===== src/rtl/program_loader_pkg.sv =====
// Shared types and constants for the program loader: FSM states, error codes,
// frame header length.
package loader_pkg;

    typedef enum logic [3:0] {
        IDLE,
        CNT_HI,
        CNT_LO,
        PC_HI,
        PC_LO,
        DATA,
        CKSUM,
        RUN,
        ERROR
    } state_e;

    localparam logic [1:0] ERR_NONE  = 2'b00;
    localparam logic [1:0] ERR_COUNT = 2'b01;
    localparam logic [1:0] ERR_PC    = 2'b10;
    localparam logic [1:0] ERR_CKSUM = 2'b11;

    localparam int unsigned HDR_BYTES = 4;

    function automatic logic is_rx_state(input state_e s);
        return s inside {CNT_HI, CNT_LO, PC_HI, PC_LO, DATA, CKSUM};
    endfunction

endpackage


===== src/rtl/program_loader_word_assembler.sv =====
// Packs four consecutive bytes (MSB first) into a 32-bit word and flags
// word_valid for one cycle once the fourth byte has been shifted in.
module word_assembler (
    input  logic        clk,
    input  logic        rst,
    input  logic        clear,
    input  logic        byte_valid,
    input  logic [7:0]  byte_data,
    output logic [1:0]  byte_idx,
    output logic        word_valid,
    output logic [31:0] word
);

    logic [1:0]  idx_q, idx_d;
    logic [31:0] shift_q, shift_d;
    logic        valid_q, valid_d;

    always_comb begin
        idx_d   = idx_q;
        shift_d = shift_q;
        valid_d = 1'b0;
        if (clear) begin
            idx_d = '0;
        end else if (byte_valid) begin
            shift_d = {shift_q[23:0], byte_data};
            idx_d   = idx_q + 2'd1;
            valid_d = (idx_q == 2'd3);
        end
    end

    always_ff @(posedge clk or posedge rst) begin
        if (rst) begin
            idx_q   <= '0;
            shift_q <= '0;
            valid_q <= 1'b0;
        end else begin
            idx_q   <= idx_d;
            shift_q <= shift_d;
            valid_q <= valid_d;
        end
    end

    assign byte_idx   = idx_q;
    assign word_valid = valid_q;
    assign word       = shift_q;

endmodule


===== src/rtl/program_loader.sv =====
// Framed byte-stream program loader: writes the image into instruction memory,
// verifies the XOR checksum, then hands init_pc to the core and releases it.
module program_loader
    import loader_pkg::*;
#(
    parameter int unsigned ADDR_W    = 10,
    parameter int unsigned MAX_WORDS = 1024
) (
    input  logic              clk,
    input  logic              rst,
    input  logic              rx_valid,
    input  logic [7:0]        rx_data,
    output logic              rx_ready,
    input  logic              reload,
    output logic              instr_we,
    output logic [31:0]       instr_feed,
    output logic [ADDR_W-1:0] instr_write_address,
    output logic [ADDR_W-1:0] init_pc,
    output logic              proc_rst,
    output logic              load_done,
    output logic [1:0]        load_error
);

    state_e            state_q, state_d;
    logic              rx_ready_q, rx_ready_d;
    logic              proc_rst_q, proc_rst_d;
    logic              load_done_q, load_done_d;
    logic [1:0]        err_q, err_d;
    logic [15:0]       cnt_q, cnt_d;
    logic [7:0]        pc_hi_q, pc_hi_d;
    logic [7:0]        csum_q, csum_d;
    logic [ADDR_W-1:0] init_pc_q, init_pc_d;
    logic [ADDR_W-1:0] word_idx_q, word_idx_d;

    logic        accept;
    logic        asm_clear;
    logic [1:0]  byte_idx;
    logic        word_valid;
    logic [31:0] word;
    logic [15:0] cnt_new;
    logic [15:0] pc_new;

    assign accept  = rx_valid & rx_ready_q;
    assign cnt_new = {cnt_q[15:8], rx_data};
    assign pc_new  = {pc_hi_q, rx_data};

    word_assembler u_asm (
        .clk        (clk),
        .rst        (rst),
        .clear      (asm_clear),
        .byte_valid (accept && (state_q == DATA)),
        .byte_data  (rx_data),
        .byte_idx   (byte_idx),
        .word_valid (word_valid),
        .word       (word)
    );

    always_comb begin
        state_d    = state_q;
        cnt_d      = cnt_q;
        pc_hi_d    = pc_hi_q;
        err_d      = err_q;
        init_pc_d  = init_pc_q;
        asm_clear  = 1'b0;
        csum_d     = csum_q;
        word_idx_d = word_idx_q;

        // Word index advances during the write pulse, so it is current for the next word.
        if (word_valid) begin
            word_idx_d = word_idx_q + 1'b1;
        end
        if (accept && (state_q inside {CNT_HI, CNT_LO, PC_HI, PC_LO, DATA})) begin
            csum_d = csum_q ^ rx_data;
        end

        unique case (state_q)
            IDLE: begin
                state_d   = CNT_HI;
                csum_d    = '0;
                asm_clear = 1'b1;
            end
            CNT_HI: if (accept) begin
                cnt_d[15:8] = rx_data;
                state_d     = CNT_LO;
            end
            CNT_LO: if (accept) begin
                cnt_d[7:0] = rx_data;
                if ((cnt_new == 16'd0) || (32'(cnt_new) > MAX_WORDS)) begin
                    state_d = ERROR;
                    err_d   = ERR_COUNT;
                end else begin
                    state_d = PC_HI;
                end
            end
            PC_HI: if (accept) begin
                pc_hi_d = rx_data;
                state_d = PC_LO;
            end
            PC_LO: if (accept) begin
                if (pc_new >= cnt_q) begin
                    state_d = ERROR;
                    err_d   = ERR_PC;
                end else begin
                    init_pc_d = pc_new[ADDR_W-1:0];
                    state_d   = DATA;
                end
            end
            DATA: if (accept && (byte_idx == 2'd3)
                      && (32'(word_idx_q) == 32'(cnt_q) - 32'd1)) begin
                state_d = CKSUM;
            end
            CKSUM: if (accept) begin
                if (rx_data == csum_q) begin
                    state_d = RUN;
                end else begin
                    state_d = ERROR;
                    err_d   = ERR_CKSUM;
                end
            end
            RUN, ERROR: if (reload) begin
                state_d    = CNT_HI;
                err_d      = ERR_NONE;
                word_idx_d = '0;
                csum_d     = '0;
                asm_clear  = 1'b1;
            end
            default: state_d = IDLE;
        endcase

        rx_ready_d  = is_rx_state(state_d);
        proc_rst_d  = (state_d != RUN);
        load_done_d = (state_d == RUN);
    end

    always_ff @(posedge clk or posedge rst) begin
        if (rst) begin
            state_q     <= IDLE;
            rx_ready_q  <= 1'b0;
            proc_rst_q  <= 1'b1;
            load_done_q <= 1'b0;
            err_q       <= ERR_NONE;
            cnt_q       <= '0;
            pc_hi_q     <= '0;
            csum_q      <= '0;
            init_pc_q   <= '0;
            word_idx_q  <= '0;
        end else begin
            state_q     <= state_d;
            rx_ready_q  <= rx_ready_d;
            proc_rst_q  <= proc_rst_d;
            load_done_q <= load_done_d;
            err_q       <= err_d;
            cnt_q       <= cnt_d;
            pc_hi_q     <= pc_hi_d;
            csum_q      <= csum_d;
            init_pc_q   <= init_pc_d;
            word_idx_q  <= word_idx_d;
        end
    end

    assign rx_ready            = rx_ready_q;
    assign instr_we            = word_valid;
    assign instr_feed          = word;
    assign instr_write_address = word_idx_q;
    assign init_pc             = init_pc_q;
    assign proc_rst            = proc_rst_q;
    assign load_done           = load_done_q;
    assign load_error          = err_q;

endmodule


===== config.mk =====
export PLATFORM = ihp-sg13g2
export DESIGN_NAME = program_loader
export DESIGN_NICKNAME = d
export VERILOG_FILES = /design/src/rtl/program_loader_pkg.sv /design/src/rtl/program_loader_word_assembler.sv /design/src/rtl/program_loader.sv
export SDC_FILE = /design/constraint.sdc
export NUM_CORES = 1
export LEC_CHECK = 0
export ABC_AREA = 1
export ABC_CLOCK_PERIOD_IN_PS = 1440
export BUFFER_PORTS_ARGS = -buffer_cell sg13g2_buf_4
export CAP_MARGIN = 20
export CORE_MARGIN = 24
export CORE_UTILIZATION = 52
export DETAILED_ROUTE_END_ITERATION = 16
export GPL_ROUTABILITY_DRIVEN = 1
export PLACE_DENSITY = 0.83
export SLEW_MARGIN = 20
export SYNTH_ARGS = -nofsm -noshare
export SYNTH_HDL_FRONTEND = slang
export SYNTH_HIERARCHICAL = 1
export SYNTH_SLANG_ARGS = --single-unit

===== constraint.sdc =====
create_clock -name clk -period 1.44 [get_ports clk]
set_input_delay 0 -clock clk [delete_from_list [all_inputs] [get_ports clk]]
set_output_delay 0 -clock clk [all_outputs]
set_load 0.005 [all_outputs]

===== ihp-sg13g2_excerpts/config.mk =====
# Excerpt of ihp-sg13g2/config.mk
# A value set with ?= is a default, which the design's own settings replace.
export DONT_USE_CELLS += \
sg13g2_lgcp_1 \
sg13g2_sighold \
sg13g2_slgcp_1 \
sg13g2_dfrbp_2
export MIN_ROUTING_LAYER    ?= Metal2
export MAX_ROUTING_LAYER    ?= Metal5

===== ihp-sg13g2_excerpts/tech.lef =====
# Excerpt of ihp-sg13g2/lef/sg13g2_tech.lef
LAYER Metal1
  TYPE ROUTING ;
  DIRECTION HORIZONTAL ;
  PITCH 0.42 ;
  WIDTH 0.16 ;
END Metal1
LAYER Metal2
  TYPE ROUTING ;
  DIRECTION VERTICAL ;
  PITCH 0.48 ;
  WIDTH 0.20 ;
END Metal2
LAYER Metal3
  TYPE ROUTING ;
  DIRECTION HORIZONTAL ;
  PITCH 0.42 ;
  WIDTH 0.20 ;
END Metal3
LAYER Metal4
  TYPE ROUTING ;
  DIRECTION VERTICAL ;
  PITCH 0.48 ;
  WIDTH 0.20 ;
END Metal4
LAYER Metal5
  TYPE ROUTING ;
  DIRECTION HORIZONTAL ;
  PITCH 0.42 ;
  WIDTH 0.20 ;
END Metal5
# Excerpt of ihp-sg13g2/lef/sg13g2_stdcell.lef
SITE CoreSite
  CLASS CORE ;
  SIZE 0.48 BY 3.78 ;
END CoreSite

===== ihp-sg13g2_excerpts/setRC.tcl =====
# Excerpt of ihp-sg13g2/setRC.tcl
# kohm/um and pF/um, for estimates until the routed wires are extracted.
set_layer_rc -layer Metal2 -resistance 2.53519E-03 -capacitance 1.69121E-04
set_layer_rc -layer Metal3 -resistance 1.54329E-03 -capacitance 1.82832E-04
set_layer_rc -layer Metal4 -resistance 6.31424E-04 -capacitance 1.66454E-04
set_layer_rc -layer Metal5 -resistance 6.84051E-04 -capacitance 8.57431E-05
set_wire_rc -signal -resistance 2.07259E-03 -capacitance 1.73072E-04
set_wire_rc -clock -resistance 2.48603E-03 -capacitance 1.44812E-04

===== ihp-sg13g2_excerpts/cells.lib =====
/* An excerpt, not the whole library; the values are those that the flow read. It holds, for a
   selection of cell families, the type with the most total area after synthesis of the first run.
   Some cells of the worst setup path after layout of the first run are included. Some of that
   path's arcs have their delay table, in full. Other cells, attributes and tables are omitted. */
/* ihp-sg13g2/lib/sg13g2_stdcell_typ_1p20V_25C.lib */
library (sg13g2_stdcell_typ_1p20V_25C) {
  delay_model : table_lookup;
  capacitive_load_unit (1,pf);
  leakage_power_unit : "1pW";
  time_unit : "1ns";
  voltage_unit : "1V";
  nom_temperature : 25;
  nom_voltage : 1.2;
  operating_conditions (sg13g2_stdcell_typ_1p20V_25C) {
    process : 1;
    temperature : 25;
    voltage : 1.2;
  }
  lu_table_template (TIMING_DELAY_7x7ds1) {
    variable_1 : input_net_transition;
    variable_2 : total_output_net_capacitance;
  }
  cell (sg13g2_buf_1) {
    area : 7.2576;
    pin (X) {
      direction : "output";
      function : "A";
      timing () {
        related_pin : "A";
        timing_sense : positive_unate;
        timing_type : combinational;
        cell_fall (TIMING_DELAY_7x7ds1) {
          index_1 ("0.0186, 0.0966, 0.174, 0.3294, 0.6408, 1.263, 2.5074");
          index_2 ("0.001, 0.0234, 0.039, 0.0648, 0.108, 0.18, 0.3");
          values ( \
            "0.0526983, 0.107891, 0.142774, 0.200168, 0.296146, 0.455843, 0.722237", \
            "0.0854813, 0.142136, 0.177085, 0.234525, 0.330515, 0.491617, 0.756459", \
            "0.105421, 0.163464, 0.198522, 0.256115, 0.352066, 0.511884, 0.778005", \
            "0.132725, 0.194589, 0.229552, 0.287209, 0.383192, 0.54323, 0.809102", \
            "0.16867, 0.237272, 0.27227, 0.32979, 0.425438, 0.585066, 0.851331", \
            "0.212305, 0.292907, 0.329177, 0.387075, 0.482603, 0.641712, 0.908017", \
            "0.262584, 0.362418, 0.402889, 0.463657, 0.559591, 0.719389, 0.985341" \
          );
        }
      }
    }
    pin (A) {
      direction : "input";
      capacitance : 0.00226339;
      rise_capacitance : 0.00229273;
      fall_capacitance : 0.00223405;
    }
  }
  cell (sg13g2_dfrbpq_1) {
    area : 48.9888;
    cell_leakage_power : 510.516;
    pin (Q) {
      direction : "output";
      function : "IQ";
    }
    pin (CLK) {
      direction : "input";
      capacitance : 0.00276968;
      rise_capacitance : 0.00296935;
      fall_capacitance : 0.00253673;
    }
    pin (D) {
      direction : "input";
      capacitance : 0.00141962;
      rise_capacitance : 0.00140953;
      fall_capacitance : 0.00142972;
    }
    pin (RESET_B) {
      direction : "input";
      capacitance : 0.00508666;
      rise_capacitance : 0.00509659;
      fall_capacitance : 0.00507838;
    }
    ff (IQ,IQN) {
      clear : "RESET_B'";
      clocked_on : "CLK";
      next_state : "D";
    }
  }
  cell (sg13g2_dfrbpq_2) {
    area : 50.8032;
    pin (Q) {
      direction : "output";
      function : "IQ";
      timing () {
        related_pin : "CLK";
        timing_sense : non_unate;
        timing_type : rising_edge;
        cell_fall (TIMING_DELAY_7x7ds1) {
          index_1 ("0.0186, 0.0966, 0.174, 0.3294, 0.6408, 1.263, 2.5074");
          index_2 ("0.001, 0.0468, 0.078, 0.1296, 0.216, 0.36, 0.6");
          values ( \
            "0.166796, 0.229169, 0.264228, 0.321604, 0.417295, 0.576601, 0.841756", \
            "0.204373, 0.266674, 0.301771, 0.359087, 0.454836, 0.614001, 0.879566", \
            "0.229688, 0.291984, 0.327085, 0.384473, 0.480137, 0.639458, 0.904642", \
            "0.266348, 0.328652, 0.363775, 0.42114, 0.516847, 0.676008, 0.941281", \
            "0.317347, 0.379652, 0.414753, 0.472102, 0.567793, 0.727, 0.992259", \
            "0.386113, 0.448498, 0.483598, 0.540978, 0.636648, 0.795895, 1.06114", \
            "0.47277, 0.535037, 0.570129, 0.627507, 0.723248, 0.882508, 1.14765" \
          );
        }
      }
    }
    pin (CLK) {
      direction : "input";
      capacitance : 0.00277906;
      rise_capacitance : 0.00297907;
      fall_capacitance : 0.00254571;
    }
    pin (D) {
      direction : "input";
      capacitance : 0.00142328;
      rise_capacitance : 0.00141333;
      fall_capacitance : 0.00143324;
    }
    pin (RESET_B) {
      direction : "input";
      capacitance : 0.00513072;
      rise_capacitance : 0.00514108;
      fall_capacitance : 0.00512209;
    }
    ff (IQ,IQN) {
      clear : "RESET_B'";
      clocked_on : "CLK";
      next_state : "D";
    }
  }
  cell (sg13g2_nand2_1) {
    area : 7.2576;
    cell_leakage_power : 81.2456;
    pin (Y) {
      direction : "output";
      function : "!(A*B)";
    }
    pin (A) {
      direction : "input";
      capacitance : 0.00288593;
      rise_capacitance : 0.00292764;
      fall_capacitance : 0.00284422;
    }
    pin (B) {
      direction : "input";
      capacitance : 0.00297812;
      rise_capacitance : 0.00309603;
      fall_capacitance : 0.0028602;
    }
  }
  cell (sg13g2_nand3_1) {
    area : 9.072;
    pin (Y) {
      direction : "output";
      function : "!(A*B*C)";
      timing () {
        related_pin : "A";
        timing_sense : negative_unate;
        timing_type : combinational;
        cell_fall (TIMING_DELAY_7x7ds1) {
          index_1 ("0.0186, 0.0966, 0.174, 0.3294, 0.6408, 1.263, 2.5074");
          index_2 ("0.001, 0.0234, 0.039, 0.0648, 0.108, 0.18, 0.3");
          values ( \
            "0.0439296, 0.180243, 0.273306, 0.426913, 0.684112, 1.11264, 1.82685", \
            "0.0694206, 0.217081, 0.310674, 0.464647, 0.722055, 1.15111, 1.86538", \
            "0.0856332, 0.252329, 0.347774, 0.502035, 0.759518, 1.18809, 1.90242", \
            "0.108146, 0.311207, 0.416124, 0.575859, 0.834069, 1.2623, 1.97746", \
            "0.140848, 0.401689, 0.527262, 0.708536, 0.98259, 1.41476, 2.12781", \
            "0.187646, 0.531913, 0.692326, 0.915855, 1.23504, 1.70455, 2.43509", \
            "0.254861, 0.712685, 0.926169, 1.21319, 1.61689, 2.17871, 2.99382" \
          );
        }
      }
    }
    pin (A) {
      direction : "input";
      capacitance : 0.00287977;
      rise_capacitance : 0.00291574;
      fall_capacitance : 0.0028438;
    }
    pin (B) {
      direction : "input";
      capacitance : 0.00300949;
      rise_capacitance : 0.00311491;
      fall_capacitance : 0.00290407;
    }
    pin (C) {
      direction : "input";
      capacitance : 0.00297917;
      rise_capacitance : 0.00310025;
      fall_capacitance : 0.00285809;
    }
  }
  cell (sg13g2_o21ai_1) {
    area : 9.072;
    cell_leakage_power : 126.64;
    pin (Y) {
      direction : "output";
      function : "!((A1+A2)*B1)";
    }
    pin (A1) {
      direction : "input";
      capacitance : 0.00337155;
      rise_capacitance : 0.00346418;
      fall_capacitance : 0.00327892;
    }
    pin (A2) {
      direction : "input";
      capacitance : 0.0033406;
      rise_capacitance : 0.00352754;
      fall_capacitance : 0.00315366;
    }
    pin (B1) {
      direction : "input";
      capacitance : 0.00320963;
      rise_capacitance : 0.00329962;
      fall_capacitance : 0.00311964;
    }
  }
}

# Cells and area after synthesis of the first run, for the excerpt's cell types
[synth_cell_usage] lib_cell="dfrbpq_1" n=96 area_um2=4702.9
[synth_cell_usage] lib_cell="nand2_1" n=130 area_um2=943.5
[synth_cell_usage] lib_cell="o21ai_1" n=59 area_um2=535.2
[synth_cell_usage] lib_cell="nand3_1" n=18 area_um2=163.3
[synth_cell_usage] lib_cell="buf_1" n=5 area_um2=36.3
[synth_cell_usage] lib_cell="types not in the excerpt (21)" n=265 area_um2=2256.7
[synth_cell_usage] lib_cell="all cells" n=573 area_um2=8638.0

# Worst setup path after layout of the first run, arc by arc
# Extracted parasitics: loads include the wires, and delays are computed at the effective capacitance, not at the whole load.
[layout_path_start] kind="register to register" launch_clock_arrival_ns=0.3331
[layout_path_arcs] lib_cell="dfrbpq_2" arc="CLK to Q" edges="rise to fall" input_wire_delay_ns=0.0000 input_slew_ns=0.0355 fanout=4 load_cap_pF=0.0204 cell_delay_ns=0.2012 t_out_ns=0.5343
[layout_path_arcs] lib_cell="nor3_2" arc="A to Y" edges="fall to rise" input_wire_delay_ns=0.0002 input_slew_ns=0.0439 fanout=2 load_cap_pF=0.0067 cell_delay_ns=0.1035 t_out_ns=0.6380
[layout_path_arcs] lib_cell="nand3_1" arc="C to Y" edges="rise to fall" input_wire_delay_ns=0.0001 input_slew_ns=0.0789 fanout=4 load_cap_pF=0.0208 cell_delay_ns=0.2000 t_out_ns=0.8381
[layout_path_arcs] lib_cell="buf_1" arc="A to X" edges="fall to fall" input_wire_delay_ns=0.0002 input_slew_ns=0.1902 fanout=1 load_cap_pF=0.0045 cell_delay_ns=0.1174 t_out_ns=0.9556
[layout_path_arcs] lib_cell="nand2_1" arc="B to Y" edges="fall to rise" input_wire_delay_ns=0.0000 input_slew_ns=0.0299 fanout=1 load_cap_pF=0.0040 cell_delay_ns=0.0390 t_out_ns=0.9947
[layout_path_arcs] lib_cell="nor2_1" arc="B to Y" edges="rise to fall" input_wire_delay_ns=0.0000 input_slew_ns=0.0345 fanout=1 load_cap_pF=0.0055 cell_delay_ns=0.0377 t_out_ns=1.0324
[layout_path_arcs] lib_cell="nor3_1" arc="A to Y" edges="fall to rise" input_wire_delay_ns=0.0001 input_slew_ns=0.0355 fanout=1 load_cap_pF=0.0048 cell_delay_ns=0.1165 t_out_ns=1.1490
[layout_path_arcs] lib_cell="nand3_1" arc="A to Y" edges="rise to fall" input_wire_delay_ns=0.0001 input_slew_ns=0.1040 fanout=1 load_cap_pF=0.0079 cell_delay_ns=0.1168 t_out_ns=1.2659
[layout_path_arcs] lib_cell="nor2_2" arc="B to Y" edges="fall to rise" input_wire_delay_ns=0.0001 input_slew_ns=0.0968 fanout=1 load_cap_pF=0.0077 cell_delay_ns=0.0760 t_out_ns=1.3420
[layout_path_arcs] lib_cell="nand3_1" arc="B to Y" edges="rise to fall" input_wire_delay_ns=0.0001 input_slew_ns=0.0609 fanout=2 load_cap_pF=0.0164 cell_delay_ns=0.1635 t_out_ns=1.5056
[layout_path_arcs] lib_cell="a21oi_2" arc="A1 to Y" edges="fall to rise" input_wire_delay_ns=0.0003 input_slew_ns=0.1564 fanout=3 load_cap_pF=0.0166 cell_delay_ns=0.1298 t_out_ns=1.6357
[layout_path_arcs] lib_cell="nand3_1" arc="A to Y" edges="rise to fall" input_wire_delay_ns=0.0002 input_slew_ns=0.0975 fanout=2 load_cap_pF=0.0108 cell_delay_ns=0.1343 t_out_ns=1.7702
[layout_path_arcs] lib_cell="nand2_2" arc="A to Y" edges="fall to rise" input_wire_delay_ns=0.0001 input_slew_ns=0.1173 fanout=2 load_cap_pF=0.0106 cell_delay_ns=0.0618 t_out_ns=1.8320
[layout_path_arcs] lib_cell="nand3_1" arc="A to Y" edges="rise to fall" input_wire_delay_ns=0.0000 input_slew_ns=0.0481 fanout=1 load_cap_pF=0.0036 cell_delay_ns=0.0699 t_out_ns=1.9019
[layout_path_arcs] lib_cell="nand2_1" arc="A to Y" edges="fall to rise" input_wire_delay_ns=0.0000 input_slew_ns=0.0580 fanout=1 load_cap_pF=0.0022 cell_delay_ns=0.0372 t_out_ns=1.9392
[layout_capture] t_arrival_ns=1.9392 required_ns=1.6627 setup_slack_ns=-0.2764

==> flow_summary_export.csv, run 1 <==
group,metric,value,unit
route,ant_nets,0,
grt,grt_pass1_vias,4467,
grt,grt_use_total,0.0799,
power_and_ir_drop,ir_drop,19400,uV
timing,worst_slew_pin_slew,0.252,ns
die,tapCellCount,0,
critical_path,worstSetupEndpointType,"flip-flop",
job,maxCapViolations,0,
final_layout,diodes,0,
synth,synth-main-ff-cell,"dfrbpq_1",
power_and_ir_drop,power.total,11000,uW
power_and_ir_drop,power_switching,3090,uW
final_layout,post-route-util,0.703,
timing,final_hold_viol_count,0,
die,rows,33,
clocking,clockRootBuffer,"buf_4",
timing,whs,0.236,ns
synth,syn_inst,573,
placed_design,io_buffers,69,
min_path,hp-class,"primary input to flip-flop",
grt,grt_overflow,0,
critical_path,worstPathArrival,1.94,ns
power_and_ir_drop,pwr-share-seq,0.525,
final_layout,stdcell_count,775,
clocking,cts_buffer_depth,2,
critical_path,critical_path_class,"flip-flop to flip-flop",
critical_path,path_max_fanout,4,
timing,slew_headroom,0.900,
route,first_pass_iters,5,
synth,synth_top_cell_by_area,"dfrbpq_1",
timing,finalSetupViolCount,15,
die,floorplan.initialDensity,0.538,
synth,syn_nets,585,
die,dieArea,31300,um2
synth,synth_top_cell_area_share,0.544,
route,routed_wl,18800,um
synth,ys_warn_count,4,
grt,grt_max_degree,17,
clocking,clock_latency,0.34,ns
route,drtIter0Drc,434,
final_layout,n_fill_cell,714,
timing,finalCritPeriodShare,1.19,
die,core,16000,um2
critical_path,crit_required,1.66,ns
placed_design,dp.cells,727,
power_and_ir_drop,pwr-share-comb,0.341,
clocking,cts_buffers,17,
clocking,cts_max_level,4,
timing,worst_slack,-0.276,ns
timing,rsz0062_at_grt,"true",
synth,yosysMostFrequentCell,"nand2_1",
timing,fin_crit,1.72,ns
timing,drv_slew,0,
power_and_ir_drop,p_leak,0.391,uW
timing,fmax,583,MHz
synth,synth_area_leaders,"dfrbpq_1 (54%), nand2_1 (11%), o21ai_1 (6.2%), nor2_1 (5.5%), inv_1 (4.8%)",
timing,drv_fanout,1,
route,wl_per_cell,24.2,um
power_and_ir_drop,netSwitchingFraction,0.282,
synth,syn-cell-area,8640,um2
synth,ys_ff_latch,96,
status,status,"finished with violations",
final_layout,drive_above_1_share,0.222,
route,vias_per_cell,6.08,
power_and_ir_drop,p_per_area,971,nW/um2
placed_design,globalplace.congestion,0.534,
clocking,cts_tree,"built",
synth,synth.avg_cell_area,15.1,um2
clocking,clkTransAtPathRegs,0.04,ns
critical_path,start_kind,"flip-flop",
grt,grt_antenna_before_repair,0,
route,drc,0,
final_layout,nets,789,
route,wl_metal3,7630,um
synth,yosysSeqAreaShare,0.544,
clocking,clkSinkCount,96,
die,die_y,177,um
synth,synth_commonest_cells,"nand2_1 (130), dfrbpq_1 (96), inv_1 (76)",
route,metal2Wirelength,9760,um
route,via_count,4715,
route,metal4_length,1360,um
timing,skew,0.00624,ns
die,boundaryPins,70,
synth,yosysUniqueCellTypes,26,
placed_design,hpwl,14200,um
final_layout,area_growth,30.6,%
status,violations,"fanout limit, setup timing",
grt,grt_pass1_wl,28800,um
power_and_ir_drop,p_int,7870,uW
power_and_ir_drop,clockPowerShare,0.134,
die,die_w,177,um
==> metal layers <==
metal,global-route usage,vias to the layer above,part of all wire
Metal1,-,2336,-
Metal5,0,-,0.0014
Metal2,0.210,2131,0.52
Metal4,0.00347,6,0.073
Metal3,0.117,242,0.41
==> cell usage in the layout, fill, tap and decap left out, drive strengths merged <==
cell         instances
buf                206
nand2              133
dfrbpq              96
inv                 76
nor2                69
o21ai               59
a21oi               42
nor3                19
nand3               18
a22oi               10
xor2                10
dlygate4sd3         10
nand2b               7
nand4                5
xnor2                4
nor4                 4
nor2b                3
mux2                 2
nand3b               1
or2                  1
==> state kept, by name, summed over array words and instances, names as in the netlist <==
name                 flops
u_asm/word              32
init_pc                 10
load_done                1
rx_ready                 1
u_asm/word_valid         1
load_error               2
state_q                  4
u_asm/byte_idx           2
instr_write_address     10
pc_hi_q                  8
cnt_q                   16
proc_rst                 1
csum_q                   8
==> power groups by stage <==
stage          combinational [uW]  clock, uW  sequential, uW
3_5_place_dp                 3410          0            5760
3_3_place_gp                 3250          0            5720
5_1_grt                      4130       1590            5850
6_report                     3740       1460            5750
2_1_floorplan                1760          0            5660
4_1_cts                      3540       1490            5740
==> cells by family after synthesis <==
group,synth area share
AOI/OAI and AO/OA,0.119
xor gates and xnor gates,0.0235
muxes,0.00420
and+or+nand+nor,0.236
buffers and inverters,0.0723
DFF,0.544
==> through the flow <==
| step | instance area [um2] | TNS [ns] | setup WS (ns) |
|---|---|---|---|
| finish | 11300 | -2.19 | -0.276 |
| floorplan | 8640 | -0.00883 | -0.00883 |
| CTS | 11000 | -1.28 | -0.191 |
| global route | 11300 | -5.87 | -0.392 |
| detailed placement | 10300 | -1.59 | -0.184 |
| global placement | 10300 | -0.614 | -0.101 |
==> critical path, cell delays in order, from the launching register on <==
cell and delay [ns]:
dfrbpq_2 0.20, nor3_2 0.10, nand3_1 0.20, buf_1 0.12, nand2_1 0.04, nor2_1 0.04
nor3_1 0.12, nand3_1 0.12, nor2_2 0.08, nand3_1 0.16, a21oi_2 0.13, nand3_1 0.13
nand2_2 0.06, nand3_1 0.07, nand2_1 0.04
==> area by class of cell <==
class	instances	area, um2	share of cell area
flip-flops and latches	96	4710	0.418
inverters	76	426	0.0378
multi-input cells	387	3450	0.306
clock buffers	17	392	0.0347
repair buffers	199	2300	0.204
==> timing repair <==
item,4_1_cts,5_1_grt
hold endpoints to repair,38,0
setup buffers,10,14
resized for setup,21,50
hold buffers,10,0
pin swaps,9,23
endpoints found under the setup margin,41,75
==> path summary, 6_finish.rpt <==
| kind | end | startpoint | slack (ns) | depth (start not counted) |
|---|---|---|---|---|
| setup / recovery | rx_ready | cnt_q[1] | -0.28 | 14 |
| hold / removal | u_asm/word[0] | rx_data[0] | 0.24 | 4 |
| setup reg to reg | rx_ready | cnt_q[1] | -0.28 | 14 |
| hold reg to reg | init_pc[6] | init_pc[6] | 0.30 | 2 |
| max in group asynchronous | init_pc[0] | rst | 0.58 | 6 |
| min in group asynchronous | u_asm/word[9] | rst | 0.36 | 3 |
No activity file was read; power rests on OpenSTA's default activity.
==> run 2, diff against run 1 <==
Settings changed: REMOVE_ABC_BUFFERS set to 1.
==> run 2 against run 1 <==
Net effect: the run still ends with fanout limit, setup timing unresolved; combinational power about the same; final cell count is 1.3% lower; non-clock buffer count shrank 10; routed wire length up 0.63%; setup slack improved by 0.049 ns; critical path type unchanged; largest power group unchanged.
==> flow_summary_export.csv, run 2 (synthesis results as in run 1) <==
group,metric,value,unit
clocking,clock_latency,0.33,ns
final_layout,post-route-util,0.694,
timing,final_hold_viol_count,0,
final_layout,largest_reg_flops,32,
status,violations,"fanout limit, setup timing",
final_layout,diodes,0,
die,die_y,177,um
route,metal4_length,1280,um
final_layout,nets,779,
route,routed_wl,18900,um
job,maxCapViolations,0,
timing,worst_slew_pin_slew,0.241,ns
critical_path,path_common_cell,"nand3_1",
critical_path,cpMaxStageDelayCell,"dfrbpq_2",
grt,grt_pass1_wl,29400,um
route,vias_per_cell,6.10,
timing,fmax,600,MHz
placed_design,io_buffers,69,
die,dieArea,31300,um2
grt,grt_max_degree,17,
die,floorplan.initialDensity,0.538,
timing,tns,-2.43,ns
timing,worst_slack,-0.227,ns
route,metal2Wirelength,10600,um
die,die_w,177,um
grt,grt_use_total,0.0826,
clocking,cts_buffer_depth,2,
clocking,cts_max_level,4,
timing,drv_slew,0,
timing,slew_headroom,0.904,
timing,rsz0062_at_grt,"true",
timing,finalCritPeriodShare,1.16,
clocking,clkTransAtPathRegs,0.04,ns
timing,skew,0.00335,ns
critical_path,worstSetupEndpointType,"flip-flop",
die,boundaryPins,70,
final_layout,area_growth,28.9,%
grt,grt_antenna_before_repair,0,
critical_path,crit_chain,"nor3_2, buf_1, nand2_1, nand3_1, nand3_1, nor2_1, nand3_1, nor2_2, nand3_1, a21oi_2, nand3_1, nand2_2, nand3_1, nand2_1",
clocking,clkSinkCount,96,
critical_path,cpPeakStageDelay,0.20,ns
route,drc,0,
timing,finalSetupViolCount,17,
die,rows,33,
placed_design,globalplace.congestion,0.500,
critical_path,critical_path_class,"flip-flop to flip-flop",
power_and_ir_drop,p_leak,0.393,uW
die,core,16000,um2
final_layout,final_cell_mix,"nand2_1 (114), dfrbpq_1 (91), buf_1 (85), buf_4 (74), inv_1 (71)",
critical_path,start_kind,"flip-flop",
critical_path,worstPathArrival,1.88,ns
power_and_ir_drop,ir_drop,12800,uV
route,drtIter0Drc,400,
critical_path,path_max_fanout,4,
die,tapCellCount,0,
power_and_ir_drop,p_per_area,985,nW/um2
grt,grt_overflow,0,
clocking,cts_tree,"built",
route,ant_nets,0,
clocking,clockRootBuffer,"buf_4",
placed_design,preCtsSetupSlack,-0.179,ns
route,wl_metal3,6920,um
grt,grt_pass1_vias,4424,
status,status,"finished with violations",
timing,fin_crit,1.67,ns
min_path,hp-class,"primary input to flip-flop",
final_layout,drive_above_1_share,0.205,
placed_design,hpwl,14000,um
route,via_count,4667,
critical_path,crit_required,1.66,ns
final_layout,final_common_cell,"nand2_1",
clocking,cts_buffers,17,
route,wl_per_cell,24.7,um
route,first_pass_iters,4,
timing,drv_fanout,1,
[run 2: cell count changes in the layout (fill, tap and decap cells not counted), sizes merged]
| cell | previous run | this run |
|---|---|---|
| buf | 206 | 196 |
[run 2: timing repair]
action / in CTS / in global routing
hold buffers: 9 / 1
pin swaps: 12 / 8
gates resized for setup: 18 / 39
setup buffers: 7 / 6
hold endpoints to repair: 29 / 2
endpoints found under the setup margin: 33 / 59
[run 2: final timing paths]
| path | depth (start not counted) | start | to | slack [ns] |
|---|---|---|---|---|
| setup reg to reg | 14 | cnt_q[0] | rx_ready | -0.23 |
| min in group asynchronous | 3 | rst | cnt_q[10] | 0.37 |
| hold / removal | 4 | rx_data[2] | init_pc[2] | 0.05 |
| max in group asynchronous | 5 | rst | u_asm/word[25] | 0.59 |
| hold reg to reg | 2 | load_error[1] | load_error[1] | 0.29 |
| setup / recovery | 14 | cnt_q[0] | rx_ready | -0.23 |
[run 2: worst max-delay path, delay by kind of cell, from the launching register on]
family / cells / cell delay (ns)
AO/OA/AOI/OAI: 1 / 0.12
buffers and inverters: 1 / 0.12
flip-flops: 1 / 0.20
AND/OR/NAND/NOR: 12 / 1.11
[run 2: layout make-up]
| class | count | area (um2) |
|---|---|---|
| Timing Repair Buffer | 189 | 2180 |
| Fill cell | 726 | 4920 |
| Multi-Input combinational cell | 387 | 3420 |
| Clock buffer | 17 | 392 |
| Inverter | 76 | 423 |
| Sequential cell | 96 | 4710 |
[run 2: metal layers]
| metal | vias up | share of wire | global-route usage |
|---|---|---|---|
| Metal3 | 210 | 0.37 | 0.107 |
| Metal2 | 2122 | 0.56 | 0.232 |
| Metal5 | - | 0.0032 | 0 |
| Metal4 | 8 | 0.068 | 0.00650 |
| Metal1 | 2327 | - | - |
[run 2: power breakdown]
group | switching (uW) | internal (uW)
Clock | 646 | 838
Combinational | 1910 | 1820
Sequential | 549 | 5210
Total | 3100 | 7860
[run 2: through the flow]
stage | total power, uW | hold WS, ns | std cells | area, um2
floorplan | 7430 | 0.0994 | 559 | 8430
global placement | 8940 | 0.204 | 725 | 10200
detailed placement | 9130 | 0.208 | 725 | 10200
CTS | 10800 | 0.0176 | 758 | 10900
global route | 11600 | 0.0386 | 765 | 11100
finish | 11000 | 0.0491 | 765 | 11100
==> run 3, diff against run 2 <==
==> constraint.sdc (replaced) <==
create_clock -name clk -period 1.44 [get_ports clk]
set_input_delay 0.144 -clock clk [delete_from_list [all_inputs] [get_ports clk]]
set_output_delay 0.144 -clock clk [all_outputs]
set_load 0.005 [all_outputs]
==> run 3 against run 2 <==
Net effect: the run still ends with fanout limit, setup timing unresolved; clock power is essentially flat; core utilization grew 0.53 points; clock skew shrank 0.00078 ns; die area is the same; critical path depth shrank 1; setup slack lost 0.057 ns; register-to-register slack lost 0.06 ns.
==> flow_summary_export.csv, run 3 (synthesis results as in run 1) <==
group,metric,value,unit
status,status,"finished with violations",
status,violations,"fanout limit, setup timing",
timing,fin_crit,1.72,ns
clocking,clock_latency,0.34,ns
route,via_count,4674,
clocking,clkSinkCount,96,
die,core,16000,um2
route,drc,0,
timing,worst_slack,-0.284,ns
critical_path,critical_path_class,"flip-flop to flip-flop",
die,rows,33,
timing,tns,-2.23,ns
grt,grt_use_total,0.0803,
critical_path,worstSetupEndpointType,"flip-flop",
final_layout,n_fill_cell,718,
timing,fmax,580,MHz
critical_path,path_max_fanout,4,
timing,worst_slew_pin_slew,0.251,ns
final_layout,area_growth,29.8,%
die,boundaryPins,70,
critical_path,reg2reg_depth,13,
grt,grt_pass1_wl,28800,um
route,first_pass_iters,4,
clocking,clockRootBuffer,"buf_4",
timing,finalSetupViolCount,23,
die,die_y,177,um
critical_path,worstPathArrival,1.95,ns
clocking,cts_max_level,4,
min_path,min_to,"u_asm/word[3]",
clocking,cts_tree,"built",
die,tapCellCount,0,
final_layout,post-route-util,0.699,
placed_design,hpwl,14000,um
final_layout,final_cell_mix,"nand2_1 (119), buf_1 (118), dfrbpq_1 (92), buf_4 (73), inv_1 (72)",
job,maxCapViolations,0,
route,ant_nets,0,
timing,skew,0.00257,ns
timing,final_hold_viol_count,0,
critical_path,start_kind,"flip-flop",
grt,grt_pass1_vias,4468,
timing,slew_headroom,0.900,
final_layout,final_common_cell,"nand2_1",
final_layout,drive_above_1_share,0.192,
final_layout,diodes,0,
power_and_ir_drop,power.total,10900,uW
route,vias_per_cell,5.91,
die,floorplan.initialDensity,0.538,
route,wl_per_cell,23.5,um
placed_design,io_buffers,69,
final_layout,largest_reg_flops,32,
placed_design,globalplace.congestion,0.499,
final_layout,nets,805,
timing,drv_fanout,1,
timing,finalCritPeriodShare,1.20,
route,routed_wl,18600,um
route,drtIter0Drc,355,
die,die_w,177,um
grt,grt_overflow,0,
critical_path,r2r-start,"cnt_q[0]",
critical_path,regToRegSetupSlack,-0.28,ns
min_path,min-delay-start,"rx_data[3]",
power_and_ir_drop,p_leak,0.387,uW
power_and_ir_drop,p_per_area,975,nW/um2
grt,grt_max_degree,17,
clocking,cts_buffer_depth,2,
die,dieArea,31300,um2
power_and_ir_drop,ir_drop,11500,uV
timing,drv_slew,0,
timing,rsz0062_at_grt,"true",
min_path,hp-class,"primary input to flip-flop",
critical_path,timing.rr.end,"rx_ready",
clocking,cts_buffers,17,
grt,grt_antenna_before_repair,0,
clocking,clkTransAtPathRegs,0.04,ns
min_path,hold_path_depth,4,
critical_path,crit_required,1.66,ns
==> run 3: final cells by class <==
cell class / instances / area [um2] / area share
multi-input combinational: 387 / 3410 / 0.304
timing repair buffer: 215 / 2290 / 0.204
clock buffer: 17 / 392 / 0.0349
sequential: 96 / 4710 / 0.420
inverter: 76 / 421 / 0.0375
==> run 3: metrics by stage <==
step           hold WS, ns  setup slack [ns]  area [um2]  instances
2_1_floorplan        0.243            -0.378        8430        559
3_3_place_gp         0.280            -0.108       10400        752
3_5_place_dp         0.284            -0.254       10400        752
4_1_cts             0.0370            -0.212       11100        784
5_1_grt             0.0280            -0.397       11200        791
6_report            0.0457            -0.284       11200        791
==> run 3: what timing repair did <==
action | CTS | global route
hold endpoints to repair | 3 | 0
pin swaps | 7 | 11
hold buffers | 2 | 0
setup buffers | 14 | 7
resized for setup | 15 | 33
setup endpoints to repair | 29 | 71
==> run 3: how the worst max path moves through the flow <==
stage                           from           endpoint  slack [ns]
after detailed placement    cnt_q[1]           rx_ready       -0.25
after CTS                   cnt_q[1]           rx_ready       -0.21
after floorplan           state_q[2]  u_asm/byte_idx[1]       -0.38
after global routing        cnt_q[0]           rx_ready       -0.40
after global placement      cnt_q[1]           rx_ready       -0.11
final                       cnt_q[0]           rx_ready       -0.28
==> run 3: where the power goes <==
| part | internal (uW) | switching, uW | total [uW] |
|---|---|---|---|
| combinational | 1820 | 1910 | 3720 |
| clock | 838 | 634 | 1470 |
| sequential | 5210 | 535 | 5740 |
==> run 3: per-layer routing <==
layer   global-route usage  share of wire  wire length [um]  up-vias
Metal1                   -              -                 -     2372
Metal2               0.219           0.56             10500     2108
Metal3               0.111           0.37              6930      186
Metal4             0.00448          0.062              1150        8
Metal5                   0         0.0011                21        -
==> run 3: critical path: stages, from the launching register on <==
cell and delay, ns:
dfrbpq_2 0.20, nor2_1 0.12, xnor2_1 0.20, nand2b_1 0.13, nand3_1 0.11, nor3_2 0.10
nand3_1 0.11, nor2_2 0.06, nand3_1 0.14, a21oi_2 0.12, nand3_1 0.15, nand2_2 0.06
nand3_1 0.08, nand2_1 0.04
